===== config.mk =====
export PLATFORM = asap7
export DESIGN_NAME = ram_loader
export DESIGN_NICKNAME = d
export VERILOG_FILES = /design/src/rtl/ram_loader.sv
export SDC_FILE = /design/constraint.sdc
export NUM_CORES = 1
export LEC_CHECK = 0
export ABC_AREA = 1
export BUFFER_PORTS_ARGS = -buffer_cell BUFx2_ASAP7_75t_R
export CAP_MARGIN = 30
export CELL_PAD_IN_SITES_DETAIL_PLACEMENT = 0
export CELL_PAD_IN_SITES_GLOBAL_PLACEMENT = 2
export CORE_AREA = 1 1 8.1 8.3
export CORNER = TC
export CTS_CLUSTER_SIZE = 24
export DETAILED_ROUTE_END_ITERATION = 12
export DIE_AREA = 0 0 9.1 9.3
export PLACE_DENSITY = 0.81
export SYNTH_ARGS = -nofsm -noshare
export SYNTH_HDL_FRONTEND = slang
export SYNTH_SLANG_ARGS = --single-unit
export TNS_END_PERCENT = 20

===== constraint.sdc =====
# times in ps, capacitances in fF
create_clock -name i_CLOCK -period 250 [get_ports i_CLOCK]
set_input_delay 50 -clock i_CLOCK [delete_from_list [all_inputs] [get_ports i_CLOCK]]
set_output_delay 50 -clock i_CLOCK [all_outputs]
set_load 3 [all_outputs]

===== src/rtl/ram_loader.sv =====
// Bus-master loader that fills program RAM from a byte stream while holding the CPU in clear.
// Sequences one MAR-in and one RAM-in bus cycle per accepted byte.
module ram_loader #(
  parameter int unsigned DATA_WIDTH = 8,
  parameter int unsigned RAM_LENGTH = 16,
  parameter int unsigned ADDR_WIDTH = 4
) (
  input  logic                  i_CLOCK,
  input  logic                  i_CLEAR,
  input  logic                  i_START,
  input  logic                  i_ABORT,
  input  logic [DATA_WIDTH-1:0] i_DATA,
  input  logic                  i_VALID,
  output logic                  o_READY,
  output logic [DATA_WIDTH-1:0] o_BUS,
  output logic                  o_BUS_DRIVE,
  output logic                  o_MAR_IN,
  output logic                  o_RAM_IN,
  output logic                  o_CPU_HOLD,
  output logic                  o_BUSY,
  output logic                  o_DONE,
  output logic [ADDR_WIDTH-1:0] o_ADDR
);

  localparam logic [2:0] IDLE      = 3'd0;
  localparam logic [2:0] WAIT_DATA = 3'd1;
  localparam logic [2:0] MAR_WRITE = 3'd2;
  localparam logic [2:0] RAM_WRITE = 3'd3;
  localparam logic [2:0] FINISH    = 3'd4;

  localparam logic [ADDR_WIDTH-1:0] LAST_ADDR = ADDR_WIDTH'(RAM_LENGTH - 1);

  logic [2:0]            state_q, state_d;
  logic [ADDR_WIDTH-1:0] addr_q, addr_d;
  logic [DATA_WIDTH-1:0] data_q, data_d;
  logic [DATA_WIDTH-1:0] addr_ext;

  always_comb begin
    state_d = state_q;
    addr_d  = addr_q;
    data_d  = data_q;
    // Abort beats every other transition, including byte capture.
    if (i_ABORT && (state_q != IDLE)) begin
      state_d = IDLE;
      addr_d  = '0;
    end else begin
      case (state_q)
        IDLE: begin
          if (i_START) begin
            state_d = WAIT_DATA;
            addr_d  = '0;
          end
        end
        WAIT_DATA: begin
          if (i_VALID) begin
            data_d  = i_DATA;
            state_d = MAR_WRITE;
          end
        end
        MAR_WRITE: state_d = RAM_WRITE;
        RAM_WRITE: begin
          // Counter parks on the last address instead of wrapping.
          if (addr_q == LAST_ADDR) begin
            state_d = FINISH;
          end else begin
            addr_d  = addr_q + ADDR_WIDTH'(1);
            state_d = WAIT_DATA;
          end
        end
        FINISH:  state_d = IDLE;
        default: begin
          state_d = IDLE;
          addr_d  = '0;
        end
      endcase
    end
  end

  always_ff @(posedge i_CLOCK or posedge i_CLEAR) begin
    if (i_CLEAR) begin
      state_q <= IDLE;
      addr_q  <= '0;
      data_q  <= '0;
    end else begin
      state_q <= state_d;
      addr_q  <= addr_d;
      data_q  <= data_d;
    end
  end

  always_comb begin
    addr_ext                   = '0;
    addr_ext[ADDR_WIDTH-1:0]   = addr_q;
  end

  // All strobes decode from registered state only, so a clear drops them immediately.
  always_comb begin
    o_READY     = 1'b0;
    o_BUS       = '0;
    o_BUS_DRIVE = 1'b0;
    o_MAR_IN    = 1'b0;
    o_RAM_IN    = 1'b0;
    o_CPU_HOLD  = 1'b0;
    o_BUSY      = 1'b0;
    o_DONE      = 1'b0;
    case (state_q)
      WAIT_DATA: begin
        o_READY    = 1'b1;
        o_CPU_HOLD = 1'b1;
        o_BUSY     = 1'b1;
      end
      MAR_WRITE: begin
        o_BUS       = addr_ext;
        o_BUS_DRIVE = 1'b1;
        o_MAR_IN    = 1'b1;
        o_CPU_HOLD  = 1'b1;
        o_BUSY      = 1'b1;
      end
      RAM_WRITE: begin
        o_BUS       = data_q;
        o_BUS_DRIVE = 1'b1;
        o_RAM_IN    = 1'b1;
        o_CPU_HOLD  = 1'b1;
        o_BUSY      = 1'b1;
      end
      FINISH: begin
        o_DONE     = 1'b1;
        o_CPU_HOLD = 1'b1;
        o_BUSY     = 1'b1;
      end
      default: ;
    endcase
  end

  assign o_ADDR = addr_q;

endmodule


==> reports/results.tsv, run 1 <==
stage	metric	value	unit
global_routing	gr-total-overflow	0	
detailed_routing	wl_per_cell	1.37	µm
worst_setup_path	crit_type	reg2out	
detailed_routing	final_antenna_net_count	0	
sta	setup_violations	27	
detailed_routing	dr.pass1.iters	2	
worst_setup_path	reg2regPathDepth	9	
yosys	synthTopCellsByArea	DFFASRHQNx1, NOR2x1, NAND2x1, AO21x1, INVx1	
run_status	violations	setup timing	
worst_hold_path	min_from	i_DATA[0]	
floorplanning	core-area	49.7	µm²
yosys	syn_inst	102	
final_layout	fin_area	20.7	µm²
sta	fin_ws	-43.6	ps
power	intPower	0.261	mW
clock_network	tritoncts	built	
worst_setup_path	cp-end-kind	output pin	
global_routing	grt_pass1_vias	1065	
place	dp_slack	-6.64	ps
power	vdd_drop_max	4.24	mV
global_routing	track_usage	4.57	%
clock_network	cts_root_buffer	BUFx2	
global_routing	top_usage_layer	M2	
global_routing	use_m4	2.97	%
power	swShare	40.1	%
final_layout	drive_gt1_share	42.3	%
worst_setup_path	critPathRequiredTime	200	ps
place	dpl_cell_area	18.7	µm²
power	clkPwrFrac	12.2	%
sta	fmax	3.41	GHz
sta	fin_worst_skew	3.95	ps
sta	final_hold_viol_count	0	
power	powerDensity	21100	nW/µm²
yosys	synth_cell_types	25	
worst_setup_path	r2r-start	state_q[1]	
floorplanning	row_count	26	
sta	slew_headroom	58.8	%
detailed_routing	remaining_drc_errors	0	
clock_network	clk_pin_slew	30	ps
yosys	netlist.top_cell.by_area	DFFASRHQNx1	
sta	drv_slew	0	
yosys	synth-seq-cells	15	
sta	holdWs	21.3	ps
clock_network	htreeDepth	1	
final_layout	fin_nets	177	
worst_setup_path	cp-start-kind	register	
sta	tightest_slew	132	ps
power	pwr-share-comb	61.2	%
yosys	synth_area	13.8	µm²
floorplanning	die_w	9.10	µm
final_layout	fill_cells	262	
yosys	ys_warn_count	1	
floorplanning	die_h	9.30	µm
sta	finalSetupTns	-571	ps
final_layout	stdcell_count	215	
place	port-buffer-count	31	
place	dpl.cell_count	204	
run_status	outcome	finished with violations	
yosys	synth_top_area_share	41.1	%
sta	rsz0062_at_grt	true	
global_routing	grt_start_max_net_pins	17	
detailed_routing	drtIter0Drc	24	
clock_network	clockBufferDepth	2	
clock_network	clock-sinks	15	
worst_setup_path	r2r-end	o_ADDR[2]	
floorplanning	dieArea	84.6	µm²
power	seqPwrFrac	26.7	%
floorplanning	ios	32	
clock_network	clk_latency	45	ps
power	p_switching	0.175	mW
global_routing	grt.m2_usage	9.28	%
global_routing	grt_use_m3	8.69	%
power	power	0.436	mW
place	gp_congestion	0.501	
worst_setup_path	critPathMaxFanout	2	
detailed_routing	routed_wl	294	µm
worst_setup_path	r2r_slack	-19	ps
sta	timing.final.crit_period	294	ps
yosys	seq_area_frac_synth	41.1	%
worst_hold_path	min_path_type	in2reg	
final_layout	area_delta_synth_final	49.7	%
worst_setup_path	cp.arrival	244	ps
clock_network	cts-buffers-inserted	3	
detailed_routing	vias	1053	
yosys	avgSynthCellArea	0.136	µm²
place	hpwl	231	µm
detailed_routing	via_per_inst	4.90	
sta	finalCritPeriodShare	117	%
worst_hold_path	holdPathStages	2	
final_layout	diodes	0	
global_routing	grt_pass1_wl	477	µm
power	leakagePower	17.2	nW
floorplanning	start_util	27.8	%
job	drv_cap	0	
final_layout	fin_util	41.7	%
worst_hold_path	min_to	data_q[0]	
-- cells in the final DEF, fill, tap and decap left out, drive strengths merged --
master / count
OAI21: 6
XOR2: 1
NOR3: 2
NAND3: 3
AO22: 4
OR3: 2
AND3: 3
OR4: 1
NAND2: 10
TIEHI: 15
DFFASRHQN: 15
NOR2: 20
INV: 18
AOI21: 1
AO21: 10
BUF: 51
AND2: 1
-- Yosys cell counts --
cell,instances
AND2x2,1
AND3x1,3
AO21x1,8
AO21x2,2
AO22x1,4
AOI21x1,1
BUFx12f,1
BUFx2,1
BUFx3,1
BUFx6f,1
DFFASRHQNx1,15
INVx1,16
INVx2,2
NAND2x1,9
NAND2x2,1
NAND3x1,3
NOR2x1,19
NOR2x2,1
NOR3x1,1
NOR3x2,1
OAI21x1,6
OR3x1,2
OR4x1,1
TIEHIx1,1
XOR2x2,1
-- worst max-delay path: stages (launching register included) --
cell,delay (ps)
DFFASRHQNx1,68
BUFx3,28
NAND2x2,16
NOR2x2,17
NOR2x2,12
AND3x1,27
INVx2,11
BUFx6f,19
-- flip-flops by register name, summed over array words and instances, names as in the netlist --
name and flops:
o_ADDR 4, state_q 3, data_q 8
-- final cells by class --
type / instances / area [µm²] / area share, %
multi-input combinational: 64 / 6.90 / 33.3
sequential: 15 / 5.69 / 27.5
timing repair buffer: 47 / 4.62 / 22.3
tap: 52 / 1.52 / 7.33
inverter: 18 / 0.889 / 4.30
tie: 15 / 0.656 / 3.17
clock buffer: 4 / 0.423 / 2.04
-- layer usage --
metal  vias to the layer above  wire [µm]  part of all wire [%]
M1                         425          -                     -
M6                           0          0                     0
M4                          15         36                    12
M2                         550        108                    37
M3                          63        136                    46
M5                           0         12                   4.1
M7                           -          0                     0
-- worst max-delay path by stage --
stage	startpoint	endpoint	cells past startpoint
CTS	state_q[1]	o_CPU_HOLD	7
global route	state_q[1]	o_BUSY	7
global placement	state_q[0]	o_BUS[3]	5
finish	state_q[1]	o_CPU_HOLD	7
detailed placement	state_q[0]	o_BUS[3]	6
floorplan	state_q[0]	o_CPU_HOLD	7
-- what timing repair did --
item                       CTS  global route
setup buffers                4             3
hold buffers                 0             0
setup endpoints to repair   16            27
pin swaps                    5             1
gates resized for setup     26             3
-- power groups by stage --
| stage | combinational [mW] | sequential (mW) | clock [mW] |
|---|---|---|---|
| detailed placement | 0.215 | 0.121 | 0 |
| finish | 0.267 | 0.116 | 0.0531 |
| floorplan | 0.165 | 0.121 | 0 |
| global placement | 0.214 | 0.120 | 0 |
| global route | 0.277 | 0.117 | 0.0560 |
| CTS | 0.255 | 0.116 | 0.0543 |
-- kinds of logic (layout without fill, tap and decap cells) --
logic type | Yosys count | after routing | share of synthesized area (%)
compound gates | 21 | 21 | 16.2
xor+xnor | 1 | 1 | 1.16
buf+inv | 22 | 69 | 10.0
flops | 15 | 15 | 41.1
other cells | 1 | 15 | 0.316
simple gates | 42 | 42 | 31.1
Note: power is estimated with default switching activity, not from simulation.
==> inputs of run 2 (changes only) <==
--- a/config.mk
+++ b/config.mk
@@ -16,6 +16,7 @@
 export DETAILED_ROUTE_END_ITERATION = 12
 export DIE_AREA = 0 0 9.1 9.3
 export PLACE_DENSITY = 0.81
+export REMOVE_ABC_BUFFERS = 1
 export SYNTH_ARGS = -nofsm -noshare
 export SYNTH_HDL_FRONTEND = slang
 export SYNTH_SLANG_ARGS = --single-unit
==> run 2 against run 1 <==
  * The run still ends with setup timing unresolved
  * First-iteration DRC count fell by 92%
  * Largest cell class unchanged
  * Wire length fell by 5.1%
  * Sequential share of layout area grew 0.84 points
  * Combinational power decreased by 9.4%
  * Power decreased by 5.6%
  * Fmax up 0.30%
  * Global-route usage shrank 0.24 points
  * Register-to-register slack improved by 14 ps
  * Clock skew shrank 0.73 ps
  * Cell count stayed put
  * Sequential power about the same
  * Final area fell by 3.0%
==> reports/results.tsv, run 2 (same netlist as run 1, synthesis figures left out) <==
stage	metric	value	unit	change
detailed_routing	wl_m4	37	µm	+2.8%
sta	drv_slew	0		unchanged
sta	tightest_slew	128	ps	-4.07 ps
global_routing	grt_pass1_wl	473	µm	-0.84%
floorplanning	dieArea	84.6	µm²	unchanged
clock_network	htreeDepth	1		unchanged
detailed_routing	vias	1075		+2.1%
clock_network	cts_root_buffer	BUFx2		
detailed_routing	final_antenna_net_count	0		unchanged
global_routing	grt_use_m3	8.40	%	-0.30 points
clock_network	cts-buffers-inserted	3		unchanged
clock_network	clock-sinks	15		unchanged
worst_setup_path	cp-start-kind	register		
final_layout	mostFrequentLayoutCell	BUFx3		
final_layout	final_cell_mix	BUFx3, BUFx2, NOR2x1		
power	vdd_drop_max	3.78	mV	-11%
worst_setup_path	worstSetupStartpoint	state_q[1]		
sta	fmax	3.42	GHz	+0.30%
worst_setup_path	r2r-start	state_q[1]		
worst_setup_path	path_common_cell	BUFx3		
clock_network	clockBufferDepth	2		unchanged
final_layout	fin_nets	177		unchanged
worst_setup_path	cp-end-kind	output pin		
worst_setup_path	critPathMaxFanout	5		+3
global_routing	use_m4	2.21	%	-0.75 points
worst_setup_path	critPathRequiredTime	200	ps	about the same
power	leakagePower	15.8	nW	-8.1%
power	powerDensity	20500	nW/µm²	-2.7%
sta	finalCritPeriodShare	117	%	-0.35 points
power	p_switching	0.167	mW	-4.4%
detailed_routing	dr.pass1.iters	2		unchanged
detailed_routing	wl_per_cell	1.30	µm	-5.1%
worst_setup_path	r2r_slack	-5	ps	+14 ps
place	port-buffer-count	31		unchanged
worst_hold_path	holdPathStages	2		unchanged
final_layout	regMostFlops	data_q		
power	intPower	0.244	mW	-6.4%
global_routing	grt_start_max_net_pins	17		unchanged
clock_network	tritoncts	built		
floorplanning	row_count	26		unchanged
place	gp_congestion	0.507		+1.2%
floorplanning	die_w	9.10	µm	unchanged
power	clkPwrFrac	12.7	%	+0.5 points
detailed_routing	via_per_inst	5.00		+2.1%
floorplanning	core-area	49.7	µm²	unchanged
final_layout	diodes	0		unchanged
detailed_routing	dr_wl_m3	124	µm	-8.8%
clock_network	clk_latency	43	ps	-2 ps
sta	fin_worst_skew	3.22	ps	-0.728 ps
sta	slew_headroom	60.1	%	+1.3 points
worst_setup_path	r2r-end	o_ADDR[3]		
power	power	0.411	mW	-5.6%
sta	setup_violations	19		-30%
detailed_routing	drtIter0Drc	2		-92%
worst_setup_path	reg2regPathDepth	8		-1
final_layout	largest_reg_flops	8		unchanged
job	drv_cap	0		unchanged
global_routing	grt.m2_usage	9.24	%	-0.037 points
sta	timing.final.crit_period	293	ps	-0.882 ps
run_status	violations	setup timing		
global_routing	track_usage	4.33	%	-0.24 points
detailed_routing	routed_wl	279	µm	-5.1%
worst_hold_path	min_path_type	in2reg		
sta	fin_ws	-42.7	ps	+0.882 ps
detailed_routing	m2_length	107	µm	-0.93%
detailed_routing	remaining_drc_errors	0		unchanged
global_routing	gr-total-overflow	0		unchanged
power	seqPwrFrac	28.5	%	+1.8 points
final_layout	drive_gt1_share	39.9	%	-2.5 points
worst_setup_path	worst_path_max_delay_cell	DFFASRHQNx1		
sta	rsz0062_at_grt	true		
clock_network	cts_hold_buf	0		unchanged
global_routing	top_usage_layer	M2		
worst_setup_path	cp.arrival	243	ps	about the same
power	pwr-share-comb	58.8	%	-2.4 points
final_layout	fin_util	40.4	%	-1.2 points
sta	final_hold_viol_count	0		unchanged
floorplanning	ios	32		unchanged
worst_hold_path	min_to	data_q[0]		
run_status	outcome	finished with violations		
worst_setup_path	crit_chain	INVx1 > AND3x1 > BUFx3 > AO22x1 > BUFx3		
final_layout	area_delta_synth_final	45.3	%	
worst_setup_path	cpPeakStageDelay	76	ps	+8 ps
clock_network	clk_pin_slew	28	ps	-2 ps
power	swShare	40.6	%	+0.51 points
worst_hold_path	min_from	i_DATA[0]		
global_routing	grt_pass1_vias	1106		+3.8%
floorplanning	start_util	27.8	%	unchanged
floorplanning	die_h	9.30	µm	unchanged
place	hpwl	241	µm	+4.3%
worst_setup_path	crit_type	reg2out		
-- run 2: power by group through the flow --
| stage | registers [mW] | clock network, mW | logic (mW) |
|---|---|---|---|
| after floorplan | 0.121 | 0 | 0.141 |
| after global placement | 0.119 | 0 | 0.217 |
| after detailed placement | 0.119 | 0 | 0.218 |
| after CTS | 0.117 | 0.0531 | 0.241 |
| after global routing | 0.119 | 0.0551 | 0.254 |
| final | 0.117 | 0.0522 | 0.242 |
-- run 2: area by class of cell --
type / count / area (µm²)
Clock buffer: 4 / 0.423
Fill cell: 263 / 29.6
Inverter: 18 / 0.831
Multi-Input combinational cell: 64 / 6.81
Sequential cell: 15 / 5.69
Tap cell: 52 / 1.52
Tie cell: 15 / 0.656
Timing Repair Buffer: 47 / 4.16
-- run 2: critical path: cells and delay by family, from the launching register on --
| family | cells | cell delay, ps |
|---|---|---|
| buffers and inverters | 3 | 66 |
| DFF | 1 | 76 |
| AOI/OAI and AO/OA | 1 | 23 |
| and+or+nand+nor | 1 | 33 |
-- run 2: worst max path at each step --
stage | to | slack, ps | depth (start not counted)
floorplan | o_BUSY | -38 | 5
global placement | o_ADDR[2] | 11 | 7
detailed placement | o_BUSY | 8 | 6
CTS | o_BUSY | -43 | 6
global route | o_BUSY | -54 | 6
finish | o_BUS[2] | -43 | 5
-- run 2: timing repair --
item                                    CTS  global route
endpoints found under the setup margin   14            19
pin swaps                                 5             2
endpoints found under the hold margin     0             0
setup buffers                             3             0
resized for setup                        19             3
-- run 2: routing by layer --
metal / vias up / part of all wire, %
M6: 0 / 0
M7: - / 0
M5: 0 / 3.6
M3: 68 / 44
M2: 571 / 38
M1: 425 / -
M4: 11 / 13
-- run 2: per-stage QoR --
stage / cells / area, µm² / TNS (ps) / hold WS, ps / setup WS (ps)
final: 215 / 20.1 / -510 / 23.6 / -42.7
after global routing: 215 / 20.1 / -676 / 21.0 / -53.9
after detailed placement: 208 / 19.0 / 0 / 75.5 / 7.61
after floorplan: 112 / 13.9 / -154 / 57.9 / -38.3
after CTS: 215 / 19.9 / -535 / 22.8 / -43.3
after global placement: 208 / 19.0 / 0 / 74.9 / 11.0
==> inputs of run 3 (changes only) <==
--- a/config.mk
+++ b/config.mk
@@ -15,9 +15,10 @@
 export CTS_CLUSTER_SIZE = 24
 export DETAILED_ROUTE_END_ITERATION = 12
 export DIE_AREA = 0 0 9.1 9.3
+export MAX_ROUTING_LAYER = M5
 export PLACE_DENSITY = 0.81
 export REMOVE_ABC_BUFFERS = 1
 export SYNTH_ARGS = -nofsm -noshare
 export SYNTH_HDL_FRONTEND = slang
 export SYNTH_SLANG_ARGS = --single-unit
-export TNS_END_PERCENT = 20
+export TNS_END_PERCENT = 1
==> run 3 against run 2 <==
  * The flow still finishes with violations (setup timing)
  * Power is 1.5% higher
  * Largest power group unchanged
  * Largest cell class unchanged
  * Sequential cell count is the same
  * Clock power hardly changed
  * Final area grew 1.3%
  * Fmax is 0.40% higher
  * Sequential share of layout area is 0.37 points lower
  * Via count shrank 4.2%
==> reports/results.tsv, run 3 (same netlist as run 1, synthesis figures left out) <==
stage	metric	value	unit	change
final_layout	area_delta_synth_final	47.2	%	
global_routing	gr-total-overflow	0		unchanged
worst_hold_path	min_path_type	in2reg		
clock_network	cts_root_buffer	BUFx2		
worst_setup_path	cp-start-kind	register		
clock_network	clk_latency	43	ps	about the same
clock_network	clk_pin_slew	28	ps	about the same
place	dpl.cell_count	208		unchanged
global_routing	grt_pass1_wl	476	µm	+0.63%
sta	setup_violations	23		+4
clock_network	clock-sinks	15		unchanged
worst_setup_path	cp-end-kind	output pin		
place	hpwl	242	µm	+0.50%
floorplanning	die_w	9.10	µm	unchanged
power	powerDensity	20500	nW/µm²	+0.23%
sta	finalCritPeriodShare	117	%	-0.47 points
worst_setup_path	critPathMaxFanout	5		unchanged
final_layout	fin_area	20.3	µm²	+1.3%
job	drv_cap	0		unchanged
final_layout	fill_cells	266		+1.1%
worst_setup_path	r2r-end	data_q[2]		
final_layout	multi_input_area	6.77	µm²	-0.64%
worst_hold_path	min_to	data_q[4]		
place	dp_slack	7.28	ps	-0.335 ps
worst_hold_path	min_from	i_DATA[4]		
sta	slew_headroom	59.6	%	-0.41 points
floorplanning	row_count	26		unchanged
sta	tightest_slew	129	ps	+1.31 ps
final_layout	fin_util	41.0	%	+0.53 points
run_status	violations	setup timing		
worst_setup_path	r2r_slack	-3	ps	+2 ps
final_layout	diodes	0		unchanged
global_routing	grt_start_max_net_pins	17		unchanged
place	port-buffer-count	31		unchanged
clock_network	cts-buffers-inserted	3		unchanged
worst_setup_path	r2r-start	state_q[2]		
worst_setup_path	cp.arrival	242	ps	about the same
floorplanning	start_util	27.8	%	unchanged
sta	fin_worst_skew	3.39	ps	+0.166 ps
sta	finalSetupTns	-508	ps	+1.92 ps
floorplanning	dieArea	84.6	µm²	unchanged
run_status	outcome	finished with violations		
final_layout	final_cell_mix	BUFx2, BUFx3, NOR2x1		
final_layout	stdcell_count	215		unchanged
global_routing	grt_pass1_vias	1075		-2.8%
detailed_routing	drtIter0Drc	25		+23
detailed_routing	via_per_inst	4.79		-4.2%
detailed_routing	final_antenna_net_count	0		unchanged
final_layout	seq_area	5.69	µm²	unchanged
sta	timing.final.crit_period	292	ps	-1.17 ps
sta	fmax	3.43	GHz	+0.40%
floorplanning	ios	32		unchanged
worst_hold_path	holdPathStages	2		unchanged
sta	drv_slew	0		unchanged
power	vdd_drop_max	3.84	mV	+1.6%
clock_network	cts_hold_buf	0		unchanged
final_layout	fin_nets	177		unchanged
floorplanning	core-area	49.7	µm²	unchanged
floorplanning	die_h	9.30	µm	unchanged
sta	final_hold_viol_count	0		unchanged
place	dpl_cell_area	19.0	µm²	unchanged
worst_setup_path	crit_type	reg2out		
detailed_routing	vias	1030		-4.2%
sta	rsz0062_at_grt	true		
worst_setup_path	critPathRequiredTime	200	ps	about the same
detailed_routing	wl_per_cell	1.32	µm	+1.8%
detailed_routing	routed_wl	284	µm	+1.8%
clock_network	tritoncts	built		
detailed_routing	dr.pass1.iters	2		unchanged
detailed_routing	remaining_drc_errors	0		unchanged
global_routing	track_usage	5.72	%	+1.4 points
final_layout	drive_gt1_share	40.5	%	+0.61 points
clock_network	clockBufferDepth	2		unchanged
final_layout	regMostFlops	data_q		
sta	fin_ws	-41.5	ps	+1.17 ps
final_layout	largest_reg_flops	8		unchanged
place	gp_congestion	0.571		+13%
clock_network	htreeDepth	1		unchanged
worst_setup_path	reg2regPathDepth	8		unchanged
power	leakagePower	16.7	nW	+5.8%
==> run 3: cell count changes in the layout (fill, tap and decap cells not counted) <==
cell,previous run,this run
BUFx3,25,20
INVx1,15,14
AO22x1,1,0
NOR2x2,2,1
BUFx6f,5,10
AO22x2,3,4
INVx2,3,4
NOR2x1,18,19
==> run 3: area by class of cell <==
cell class              instances  area share [%]
multi-input cells              64            33.3
well taps                      52            7.46
flip-flops and latches         15            28.0
clock buffers                   4            2.08
tie cells                      15            3.23
inverters                      18            4.16
repair buffers                 47            21.9
==> run 3: timing repair <==
item / in CTS / in global routing
endpoints found under the hold margin: 0 / 0
setup endpoints to repair: 14 / 20
pin swaps: 5 / 4
gates resized for setup: 26 / 2
setup buffers: 2 / 1
==> run 3: metal layers <==
metal | track usage (%) | wire [µm]
M3 | 8.73 | 126
M5 | 1.25 | 10
M2 | 9.56 | 117
M6 | - | 0
M4 | 1.91 | 29
M7 | - | 0
==> run 3: where the power goes <==
| group | switching, mW | internal (mW) |
|---|---|---|
| Combinational | 0.123 | 0.126 |
| Sequential | 0.0209 | 0.0955 |
| Clock | 0.0232 | 0.0291 |
| Total | 0.167 | 0.250 |
==> run 3: how the worst max path moves through the flow <==
stage / cells past startpoint / end / start
after global routing: 6 / o_BUSY / state_q[2]
final: 5 / o_BUS[0] / state_q[1]
after global placement: 7 / o_ADDR[2] / state_q[2]
after CTS: 6 / o_BUSY / state_q[2]
after floorplan: 5 / o_BUSY / state_q[0]
after detailed placement: 7 / o_ADDR[3] / state_q[2]
==> run 3: critical path, stage by stage (launching register included) <==
cell         delay, ps
DFFASRHQNx1         77
INVx1               20
AND3x1              33
BUFx3               25
AO22x2              24
BUFx6f              18
==> run 3: through the flow <==
step                hold slack (ps)  total power, mW
finish                         22.7            0.418
global route                   20.9            0.434
CTS                            22.5            0.412
detailed placement             75.1            0.336
global placement               74.9            0.335
floorplan                      57.9            0.262
